<file path="src/rtl/fetch_prefetch_buffer_if.sv">
// fetch_prefetch_buffer_if: decode handshake, redirect and main_memory read port of the fetch unit
interface fetch_prefetch_buffer_if;
  logic        redirect;
  logic [31:0] redirect_pc;
  logic [31:0] inst_out;
  logic [31:0] inst_pc;
  logic        inst_valid;
  logic        inst_ready;
  logic [31:0] mem_address;
  logic [1:0]  mem_access_size;
  logic        mem_read_not_write;
  logic        mem_enable;
  logic        mem_busy;
  logic [31:0] mem_data;
  modport master (
    input  redirect, redirect_pc, inst_ready, mem_busy, mem_data,
    output inst_out, inst_pc, inst_valid, mem_address, mem_access_size, mem_read_not_write, mem_enable
  );
  modport slave (
    output redirect, redirect_pc, inst_ready, mem_busy, mem_data,
    input  inst_out, inst_pc, inst_valid, mem_address, mem_access_size, mem_read_not_write, mem_enable
  );
endinterface

</file>
<file path="src/rtl/fetch_prefetch_buffer.sv">
// fetch_prefetch_buffer: burst instruction prefetcher feeding decode through a FIFO
module fetch_prefetch_buffer #(
  parameter logic [31:0] RESET_PC    = 32'h8002_0000,
  parameter int          FIFO_DEPTH  = 8,
  parameter int          BURST_WORDS = 4
) (
  input logic clk,
  input logic rst_n,
  fetch_prefetch_buffer_if.master bus
);
  localparam int AW = $clog2(FIFO_DEPTH);
  localparam int RW = BURST_WORDS > 1 ? $clog2(BURST_WORDS) : 1;
  localparam logic [RW-1:0] RX_LAST = RW'(BURST_WORDS - 1);
  localparam logic [AW:0] DEPTH = (AW+1)'(FIFO_DEPTH);
  localparam logic [AW:0] BW = (AW+1)'(BURST_WORDS);
  localparam logic [31:0] BURST_BYTES = 32'(BURST_WORDS * 4);
  typedef enum logic [1:0] {IDLE, ISSUE, RECV} state_t;
  state_t state, state_nx;
  logic [31:0] fetch_pc, burst_base, rx_pc;
  logic [RW-1:0] rx_cnt;
  logic discard, last, push, pop, valid, en;
  logic [AW-1:0] wr_ptr, rd_ptr;
  logic [AW:0] count, free_after;
  logic [31:0] data_q [FIFO_DEPTH];
  logic [31:0] pc_q [FIFO_DEPTH];
  assign valid = count != '0;
  assign pop = valid && bus.inst_ready && !bus.redirect;
  assign last = state == RECV && rx_cnt == RX_LAST;
  assign push = state == RECV && !discard && !bus.redirect;
  assign rx_pc = burst_base + 32'({rx_cnt, 2'b00});
  assign free_after = DEPTH - count + (AW+1)'(pop);
  assign bus.inst_valid = valid;
  assign bus.inst_out = data_q[rd_ptr];
  assign bus.inst_pc = pc_q[rd_ptr];
  assign bus.mem_enable = en;
  assign bus.mem_address = state == RECV ? burst_base : fetch_pc;
  assign bus.mem_access_size = BURST_WORDS == 16 ? 2'd3 : BURST_WORDS == 8 ? 2'd2 : BURST_WORDS == 4 ? 2'd1 : 2'd0;
  assign bus.mem_read_not_write = 1'b1;
  // burst sequencer state register
  always_ff @(posedge clk or negedge rst_n)
    if (!rst_n) state <= IDLE;
    else state <= state_nx;
  // next state; issue only with a whole burst of FIFO space free so pushes can never overflow
  always_comb begin
    state_nx = state;
    en = 1'b0;
    state_nx = state == IDLE ? (!bus.redirect && !bus.mem_busy && free_after >= BW ? ISSUE : IDLE)
             : state == ISSUE ? RECV
             : state == RECV ? (last ? IDLE : RECV)
             : IDLE;
    en = state == ISSUE || (state == RECV && rx_cnt != RX_LAST);
  end
  // fetch PC, burst bookkeeping and discard of bursts overtaken by a redirect
  always_ff @(posedge clk or negedge rst_n)
    if (!rst_n) begin
      fetch_pc <= RESET_PC;
      burst_base <= RESET_PC;
      rx_cnt <= '0;
      discard <= 1'b0;
    end else begin
      if (state == ISSUE) begin
        burst_base <= fetch_pc;
        rx_cnt <= '0;
      end
      if (state == RECV) rx_cnt <= rx_cnt + RW'(1);
      if (bus.redirect) fetch_pc <= bus.redirect_pc & 32'hFFFF_FFFC;
      else if (last && !discard) fetch_pc <= burst_base + BURST_BYTES;
      discard <= last ? 1'b0 : (bus.redirect && state != IDLE) ? 1'b1 : discard;
    end
  // FIFO pointers and occupancy; a redirect empties it and overrides this cycle's pop
  always_ff @(posedge clk or negedge rst_n)
    if (!rst_n) begin
      wr_ptr <= '0;
      rd_ptr <= '0;
      count <= '0;
    end else if (bus.redirect) begin
      wr_ptr <= '0;
      rd_ptr <= '0;
      count <= '0;
    end else begin
      if (push) wr_ptr <= wr_ptr + AW'(1);
      if (pop) rd_ptr <= rd_ptr + AW'(1);
      count <= count + (AW+1)'(push) - (AW+1)'(pop);
    end
  // FIFO storage of each captured word with its address
  always_ff @(posedge clk)
    if (push) begin
      data_q[wr_ptr] <= bus.mem_data;
      pc_q[wr_ptr] <= rx_pc;
    end
endmodule
</file>
<file path="src/flat_wrapper.sv">
// flat-port wrapper written by rule: the top's interface ports become plain ports
module fetch_prefetch_buffer_flat 
#(
  parameter logic [31:0] RESET_PC    = 32'h8002_0000,
  parameter int          FIFO_DEPTH  = 8,
  parameter int          BURST_WORDS = 4
)
  (clk, rst_n, bus_redirect, bus_redirect_pc, bus_inst_ready, bus_mem_busy, bus_mem_data, bus_inst_out, bus_inst_pc, bus_inst_valid, bus_mem_address, bus_mem_access_size, bus_mem_read_not_write, bus_mem_enable);
  fetch_prefetch_buffer_if bus_i ();
  input logic clk;
  input logic rst_n;
  input wire logic [$bits(bus_i.redirect)-1:0] bus_redirect;
  input wire logic [$bits(bus_i.redirect_pc)-1:0] bus_redirect_pc;
  input wire logic [$bits(bus_i.inst_ready)-1:0] bus_inst_ready;
  input wire logic [$bits(bus_i.mem_busy)-1:0] bus_mem_busy;
  input wire logic [$bits(bus_i.mem_data)-1:0] bus_mem_data;
  output wire logic [$bits(bus_i.inst_out)-1:0] bus_inst_out;
  output wire logic [$bits(bus_i.inst_pc)-1:0] bus_inst_pc;
  output wire logic [$bits(bus_i.inst_valid)-1:0] bus_inst_valid;
  output wire logic [$bits(bus_i.mem_address)-1:0] bus_mem_address;
  output wire logic [$bits(bus_i.mem_access_size)-1:0] bus_mem_access_size;
  output wire logic [$bits(bus_i.mem_read_not_write)-1:0] bus_mem_read_not_write;
  output wire logic [$bits(bus_i.mem_enable)-1:0] bus_mem_enable;
  assign bus_i.redirect = bus_redirect;
  assign bus_i.redirect_pc = bus_redirect_pc;
  assign bus_i.inst_ready = bus_inst_ready;
  assign bus_i.mem_busy = bus_mem_busy;
  assign bus_i.mem_data = bus_mem_data;
  assign bus_inst_out = bus_i.inst_out;
  assign bus_inst_pc = bus_i.inst_pc;
  assign bus_inst_valid = bus_i.inst_valid;
  assign bus_mem_address = bus_i.mem_address;
  assign bus_mem_access_size = bus_i.mem_access_size;
  assign bus_mem_read_not_write = bus_i.mem_read_not_write;
  assign bus_mem_enable = bus_i.mem_enable;
  fetch_prefetch_buffer #(.RESET_PC(RESET_PC), .FIFO_DEPTH(FIFO_DEPTH), .BURST_WORDS(BURST_WORDS)) u_core (.clk(clk), .rst_n(rst_n), .bus(bus_i));
endmodule
</file>
<file path="config.mk">
export PLATFORM = ihp-sg13g2
export DESIGN_NAME = fetch_prefetch_buffer_flat
export DESIGN_NICKNAME = d
export VERILOG_FILES = /design/src/rtl/fetch_prefetch_buffer_if.sv /design/src/rtl/fetch_prefetch_buffer.sv /design/src/flat_wrapper.sv
export SDC_FILE = /design/constraint.sdc
export NUM_CORES = 1
export LEC_CHECK = 0
export BUFFER_PORTS_ARGS = -buffer_cell sg13g2_buf_2
export CAP_MARGIN = 40
export CELL_PAD_IN_SITES_DETAIL_PLACEMENT = 1
export CELL_PAD_IN_SITES_GLOBAL_PLACEMENT = 1
export CORE_MARGIN = 20
export CORE_UTILIZATION = 42
export DETAILED_ROUTE_END_ITERATION = 8
export GPL_TIMING_DRIVEN = 0
export PLACE_DENSITY = 0.71
export SYNTH_ARGS = -nofsm -noshare
export SYNTH_HDL_FRONTEND = slang
export SYNTH_SLANG_ARGS = --single-unit
</file>
<file path="constraint.sdc">
create_clock -name clk -period 1.7 [get_ports clk]
set_clock_uncertainty 0.2 [all_clocks]
set_input_delay 0.51 -clock clk [delete_from_list [all_inputs] [get_ports clk]]
set_output_delay 0.51 -clock clk [all_outputs]
set_load 0.01 [all_outputs]
</file>
==> results of run 1 <==
==> flip-flops by register name (all words and copies together), names as in the netlist, 2 cells and up <==
signal             flops
u_core.rx_cnt          2
u_core.state           2
u_core.pc_q          256
u_core.burst_base     32
u_core.data_q        256
u_core.fetch_pc       32
u_core.count           4
u_core.wr_ptr          3
u_core.rd_ptr          3
==> power by group <==
group	internal, uW	switching, uW	total, uW
sequential	20800	543	21400
clock	8290	4590	12900
combinational	6140	5150	11300
total	35300	10300	45500
==> cell usage in the layout (no fill, tap or decap), drive strengths merged <==
| cell type | Yosys | layout |
|---|---|---|
| nand2 | 268 | 268 |
| tiehi | 1 | 514 |
| a21oi | 15 | 15 |
| nand3 | 16 | 16 |
| inv | 18 | 19 |
| or3 | 1 | 1 |
| mux4 | 128 | 128 |
| nand2b | 6 | 6 |
| xnor2 | 37 | 37 |
| dfrbpq | 591 | 591 |
| nor4 | 10 | 10 |
| buf | 282 | 875 |
| a22oi | 18 | 18 |
| and4 | 4 | 4 |
| or4 | 1 | 1 |
| and2 | 9 | 9 |
| nor2b | 18 | 18 |
| a221oi | 10 | 10 |
| mux2 | 398 | 398 |
| nand3b | 3 | 3 |
| nand4 | 15 | 15 |
| a21o | 5 | 5 |
| nor2 | 26 | 26 |
| tielo | 1 | 1 |
| o21ai | 268 | 268 |
| nor3 | 22 | 22 |
| xor2 | 29 | 29 |
| and3 | 10 | 10 |
| or2 | 3 | 3 |
==> metrics by stage <==
stage | setup WS [ns] | TNS, ns
2_1_floorplan | -0.04021 | -1.340
3_3_place_gp | -0.7082 | -188.57
3_5_place_dp | -1.111 | -348.61
4_1_cts | -0.4904 | -84.04
5_1_grt | -0.5468 | -164.84
6_report | -0.4520 | -126.22
==> cell usage after synthesis (2+ instances only) <==
cell type	number	area, um^2
sg13g2_nand3b_1	3	38.10
sg13g2_buf_4	68	987.0
sg13g2_nor4_1	8	87.09
sg13g2_xnor2_1	37	537.1
sg13g2_nand2_2	2	21.77
sg13g2_and3_1	10	127.0
sg13g2_buf_1	104	754.8
sg13g2_buf_8	41	967.1
sg13g2_nand3_1	16	145.2
sg13g2_mux4_1	128	4877
sg13g2_a21oi_1	14	127.0
sg13g2_buf_2	68	616.9
sg13g2_dfrbpq_1	591	28950
sg13g2_xor2_1	29	420.9
sg13g2_or2_1	3	27.22
sg13g2_o21ai_1	268	2431
sg13g2_a21o_1	5	63.50
sg13g2_nor2_1	25	181.4
sg13g2_nor4_2	2	43.55
sg13g2_nand2_1	266	1931
sg13g2_a221oi_1	10	145.2
sg13g2_and4_1	4	58.06
sg13g2_mux2_1	398	7221
sg13g2_nand4_1	15	163.3
sg13g2_nor2b_1	18	163.3
sg13g2_a22oi_1	18	195.3
sg13g2_and2_1	9	81.65
sg13g2_inv_1	18	97.98
sg13g2_nand2b_1	5	45.36
sg13g2_nor3_1	21	190.5
==> cell type report <==
cell class,instances,area (um^2)
clock buffers,97,4400
repair buffers,522,10860
flip-flops and latches,591,28970
multi-input cells,1320,19640
plain buffers,256,5574
tie cells,515,3738
clock inverters,1,5.443
fillers,6719,48730
inverters,18,97.98
==> cell families after synthesis <==
kind of cell | share of synthesized area
compound gates | 0.05742
xor+xnor | 0.01848
buf+inv | 0.06692
flops | 0.5585
mux | 0.2334
other cells | 0.0002800
simple gates | 0.06506
==> timing repair <==
action | 4_1_cts | 5_1_grt
resized for setup | 506 | 538
endpoints found under the hold margin | 0 | 0
gates cloned | 0 | 0
setup buffers | 83 | 171
endpoints found under the setup margin | 616 | 616
pin swaps | 33 | 130
==> routing by layer <==
metal | vias up | wire, um
Metal1 | 10159 | -
Metal3 | 722 | 56750
Metal5 | - | 0
Metal2 | 10938 | 83390
Metal4 | 0 | 7149
==> worst max-delay path: cells and delay by family, from the launching register on <==
family / cells / cell delay [ns]
multiplexers: 2 / 0.44
buffers and inverters: 4 / 0.39
flip-flops: 1 / 0.26
==> worst max-delay path by stage <==
| stage | startpoint | to | slack (ns) | cells after the start |
|---|---|---|---|---|
| 2_1_floorplan | u_core.rd_ptr[2] | bus_inst_out[0] | -0.04 | 4 |
| 6_report | u_core.rd_ptr[2] | bus_inst_pc[1] | -0.45 | 6 |
| 3_5_place_dp | u_core.rd_ptr[2] | bus_inst_pc[30] | -1.11 | 8 |
| 5_1_grt | u_core.rd_ptr[2] | bus_inst_pc[1] | -0.55 | 6 |
| 3_3_place_gp | u_core.rd_ptr[2] | bus_inst_pc[30] | -0.71 | 6 |
| 4_1_cts | u_core.rd_ptr[2] | bus_inst_pc[21] | -0.49 | 6 |
==> flow_metrics.env, run 1 <==
export IMPL_timing_hold_worst_class="flip-flop to flip-flop"
export IMPL_worst_hold_stages=2
export IMPL_post_layout_instance_area_mm2=0.07329
export IMPL_drt_wirelength_per_cell_um=44.36
export IMPL_num_tap_cells=0
export IMPL_fin_crit_ns=2.152
export IMPL_placeableCoreArea_mm2=0.1220
export IMPL_initial_utilization=0.4249
export IMPL_globalRoutemetal3Util=0.1619
export IMPL_placement_io_buffers=131
export IMPL_die_height_um=391.3
export IMPL_post_dp_cell_area_mm2=0.05791
export IMPL_critical_path_slowest_cell="sg13g2_dfrbpq_2"
export IMPL_detailedRoute_firstPassIterationCount=5
export IMPL_place_detailed_instances=3013
export IMPL_run_status="finished, violations left"
export IMPL_ys_dominant_reg_cell="sg13g2_dfrbpq_1"
export IMPL_global_route_overflow_total=0
export IMPL_grt_pass1_vias=21694
export IMPL_synth_seq_area_share=0.5585
export IMPL_maxClockFrequency_mhz=464.7
export IMPL_clockRootBuffer="sg13g2_buf_16"
export IMPL_power_per_cell_area_mw_per_mm2=621.3
export IMPL_critPathKind="flip-flop to primary output"
export IMPL_crit_chain="buf_16 -> buf_16 -> buf_16 -> mux4_1 -> mux2_2 -> buf_8"
export IMPL_worst_slew_pin_slew_ns=0.3239
export IMPL_layout_worst_path_cycle_share=1.266
export IMPL_hold_ws_ns=0.08186
export IMPL_hold_viol_final=0
export IMPL_cts_htree_levels=4
export IMPL_antenna_violations_before_repair=0
export IMPL_worst_skew_pair_late_latency_ns=0.35
export IMPL_ctsLongestPathBuffers=3
export IMPL_cts_reportedPaths_clkPinSlew_ns=0.03
export IMPL_unrepaired_setup_endpoints_after_global_routing="yes"
export IMPL_hpwl_um=93650
export IMPL_ys_types=39
export IMPL_required_ns=0.99
export IMPL_nets=3384
export IMPL_crit_path_dat_ns=1.44
export IMPL_grt_start_max_net_pins=17
export IMPL_worst_ir_drop_vdd_mv=27.56
export IMPL_number_of_standard_cell_rows_in_the_floorplan=92
export IMPL_cap_violations=0
export IMPL_syn_instance_count=2213
export IMPL_timing_critical_path_to_type="primary output"
export IMPL_antenna_left=0
export IMPL_cp_common_cell="sg13g2_buf_16"
export IMPL_cts_tree="built"
export IMPL_count_of_state_elements_after_synthesis=591
export IMPL_maxSlewViolCount=0
export IMPL_finish_cell_count_without_fillers=3320
export IMPL_grt_use_metal4=0.003924
export IMPL_num_io_pins=170
export IMPL_fanout_violations=1
export IMPL_static_leakage_power_uw=3.470
export IMPL_avgSynthCellArea_um2=23.43
export IMPL_cts_inserted_buffers=91
export IMPL_utilization=0.6007
export IMPL_critPathMaxFanout=8
export IMPL_num_antenna_cells=0
export IMPL_vias_per_cell=6.572
export IMPL_first_pass_grt_wire_length_um=182500
export IMPL_fin_ws_ns=-0.4520
export IMPL_rrSetupSlack_ns=-0.40
export IMPL_cts_sinks=591
export IMPL_drt_iter0_drc=1329
export IMPL_synthesis_to_finish_area_growth_pct=41.37
export IMPL_grtUsagemetal2=0.2651
export IMPL_rr_startpoint="u_core.state[0]"
export IMPL_failing_checks="max-fanout violations, negative setup slack"
export IMPL_share_of_post_route_cells_with_drive_strength_above_1=0.2331
export IMPL_setup_viol=617
export IMPL_die_width_um=391.3
export IMPL_critical_path_max_stage_delay_ns=0.26
export IMPL_detail_route_drc_violations=0
export IMPL_top_usage_layer="Metal2"
export IMPL_syn_cell_area_mm2=0.05184
export IMPL_cts_hold_buffers_added=0
export IMPL_ys_warnings_count=1
export IMPL_total_power_uw=45540
export IMPL_hold_path_endpoint="u_core.pc_q[1][7]"
export IMPL_r2r_end="u_core.pc_q[5][1]"
export IMPL_worst_r2r_path_depth=16
export IMPL_finalWeightedCongestion=0.5149
export IMPL_globalRouteTotalUtil=0.1051
export IMPL_hold_path_startpoint="u_core.pc_q[1][7]"
export IMPL_number_of_vias_after_detailed_routing=21819
export IMPL_worstSetupStartpointType="flip-flop"
export IMPL_die_area_mm2=0.1531
export IMPL_maxSlewHeadroom=0.8708
export IMPL_routed_wirelength_um=147300
(Power assumes the default switching activity.)
==> run 2: changes to the inputs <==
==> constraint.sdc (replaced) <==
create_clock -name clk -period 1.7 [get_ports clk]
set_clock_uncertainty 0.2 [all_clocks]
set_input_delay 0.51 -clock clk [delete_from_list [all_inputs] [get_ports clk]]
set_output_delay 0.51 -clock clk [all_outputs]
set_load 0.05 [all_outputs]
==> flow_metrics.env, run 2 (same netlist as run 1, synthesis figures left out) <==
export IMPL_run_status="finished, violations left"
export IMPL_failing_checks="max-fanout violations, negative setup slack"
export IMPL_crit_path_dat_ns=2.31
export IMPL_cts_hold_buffers_added=0
export IMPL_initial_utilization=0.4249
export IMPL_drt_wirelength_per_cell_um=41.35
export IMPL_top_regs="u_core.data_q (256), u_core.pc_q (256)"
export IMPL_number_of_vias_after_detailed_routing=20533
export IMPL_nets=3297
export IMPL_maxSlewHeadroom=0.8686
export IMPL_worst_skew_pair_late_latency_ns=0.35
export IMPL_fin_ws_ns=-0.5704
export IMPL_hold_ws_ns=0.08011
export IMPL_num_tap_cells=0
export IMPL_static_leakage_power_uw=3.592
export IMPL_placement_io_buffers=131
export IMPL_critical_path_slowest_cell="sg13g2_dfrbpq_2"
export IMPL_fanout_violations=1
export IMPL_r2r_end="u_core.state[1]"
export IMPL_cp_common_cell="sg13g2_buf_1"
export IMPL_layout_common_cells="582 x sg13g2_dfrbpq_1, 514 x sg13g2_tiehi, 330 x sg13g2_mux2_1, 268 x sg13g2_o21ai_1, 249 x sg13g2_nand2_1"
export IMPL_crit_chain="nand2b_2 -> buf_8 -> buf_16 -> buf_16 -> buf_16 -> buf_16 -> o21ai_1 -> buf_1 -> buf_1 -> buf_1 -> buf_1 -> buf_1 -> buf_1 -> buf_1 -> buf_1 -> buf_1 -> buf_1 -> buf_1 -> buf_1 -> buf_1 -> buf_1"
export IMPL_cts_sinks=591
export IMPL_layout_cells_most_common="sg13g2_dfrbpq_1"
export IMPL_utilization=0.5802
export IMPL_num_antenna_cells=0
export IMPL_hold_viol_final=0
export IMPL_timing_critical_path_to_type="flip-flop"
export IMPL_num_io_pins=170
export IMPL_drt_iter0_drc=989
export IMPL_rr_startpoint="u_core.state[1]"
export IMPL_ctsLongestPathBuffers=3
export IMPL_finalWeightedCongestion=0.5144
export IMPL_timing_hold_worst_class="flip-flop to flip-flop"
export IMPL_cts_reportedPaths_clkPinSlew_ns=0.03
export IMPL_critical_path_max_stage_delay_ns=0.22
export IMPL_critPathMaxFanout=8
export IMPL_detailedRoute_firstPassIterationCount=5
export IMPL_grt_pass1_vias=21645
export IMPL_routed_wirelength_um=133700
export IMPL_routed_wl_metal4_um=4669
export IMPL_detail_route_drc_violations=0
export IMPL_cts_inserted_buffers=91
export IMPL_cts_htree_levels=4
export IMPL_unrepaired_setup_endpoints_after_global_routing="yes"
export IMPL_cap_violations=0
export IMPL_die_width_um=391.3
export IMPL_die_height_um=391.3
export IMPL_first_pass_grt_wire_length_um=180200
export IMPL_highest_layer="Metal5"
export IMPL_maxSlewViolCount=0
export IMPL_power_per_cell_area_mw_per_mm2=680.9
export IMPL_critPathKind="flip-flop to flip-flop"
export IMPL_global_route_overflow_total=0
export IMPL_clockRootBuffer="sg13g2_buf_16"
export IMPL_antenna_violations_before_repair=0
export IMPL_worst_ir_drop_vdd_mv=17.07
export IMPL_number_of_standard_cell_rows_in_the_floorplan=92
export IMPL_synthesis_to_finish_area_growth_pct=36.55
export IMPL_maxClockFrequency_mhz=440.5
export IMPL_setup_crit_end="u_core.state[1]"
export IMPL_fin_crit_ns=2.270
export IMPL_vias_per_cell=6.351
export IMPL_required_ns=1.74
export IMPL_worstSetupStartpointType="flip-flop"
export IMPL_worst_slew_pin_slew_ns=0.3295
export IMPL_grt_start_max_net_pins=17
export IMPL_hpwl_um=92670
export IMPL_metal2Wirelength_um=74330
export IMPL_rrSetupSlack_ns=-0.57
export IMPL_antenna_left=0
export IMPL_crit_start="u_core.state[1]"
export IMPL_worst_r2r_path_depth=21
export IMPL_setup_viol=639
export IMPL_layout_worst_path_cycle_share=1.336
export IMPL_die_area_mm2=0.1531
export IMPL_metal3WireLength_um=54650
export IMPL_cts_tree="built"
export IMPL_placeableCoreArea_mm2=0.1220
export IMPL_globalRouteTotalUtil=0.1035
export IMPL_share_of_post_route_cells_with_drive_strength_above_1=0.2233
## run 2: changes by cell type in the layout (fill, tap and decap cells not counted), moves of 7 or more
| cell | before | now |
|---|---|---|
| sg13g2_buf_8 | 157 | 225 |
| sg13g2_buf_4 | 57 | 64 |
| sg13g2_mux2_1 | 385 | 330 |
| sg13g2_nand2_2 | 31 | 19 |
| sg13g2_nand2_1 | 237 | 249 |
| sg13g2_mux2_2 | 13 | 68 |
| sg13g2_buf_2 | 188 | 101 |
| sg13g2_buf_16 | 293 | 217 |
## run 2: final cells by class
class                           instances  area (um^2)
Fill cell                            6855        51230
Sequential cell                       591        28970
Multi-Input combinational cell       1320        19670
Timing Repair Buffer                  430         9072
Buffer                                261         4837
Clock buffer                           97         4400
Tie cell                              515         3738
Inverter                               18        97.98
Clock inverter                          1        5.443
## run 2: through the flow
stage	TNS [ns]	std cells	cell area (um^2)	worst slack, ns	power, uW
3_5_place_dp	-356.63	3014	58220	-1.115	32370
2_1_floorplan	0	2726	55890	0.001784	29160
3_3_place_gp	-178.82	2857	57080	-0.5866	31920
6_report	-159.22	3233	70790	-0.5704	48200
4_1_cts	-103.68	3157	67510	-0.5349	47430
5_1_grt	-230.85	3233	70790	-0.6719	49610
## run 2: critical path: cells and delay by family (launching register included)
kind | cells | cell delay, ns
AND/OR/NAND/NOR | 1 | 0.09
AO/OA/AOI/OAI | 1 | 0.17
flip-flops | 1 | 0.22
buffers and inverters | 19 | 1.49
## run 2: where the power goes
group          switching, uW  internal (uW)
Sequential               505          20800
Clock                   4380           8280
Combinational           6930           7280
Total                  11800          36400
## run 2: what timing repair did
item | in CTS | in global routing
setup endpoints to repair | 623 | 615
gates resized for setup | 561 | 314
pin swaps | 18 | 56
setup buffers | 57 | 92
## run 2: worst min path at each step
| stage | start | end | depth (start not counted) |
|---|---|---|---|
| after global placement | u_core.pc_q[4][31] | u_core.pc_q[4][31] | 2 |
| after detailed placement | u_core.pc_q[1][21] | u_core.pc_q[1][21] | 2 |
| after global routing | bus_redirect_pc[17] | u_core.fetch_pc[17] | 2 |
| after floorplan | u_core.pc_q[3][14] | u_core.pc_q[3][14] | 2 |
| final | u_core.pc_q[1][21] | u_core.pc_q[1][21] | 2 |
| after CTS | bus_mem_busy | u_core.state[0] | 2 |
## run 2: layer usage
layer	up-vias	track usage
Metal1	9982	-
Metal2	10035	0.2596
Metal3	510	0.1615
Metal4	6	0.002725
Metal5	-	0
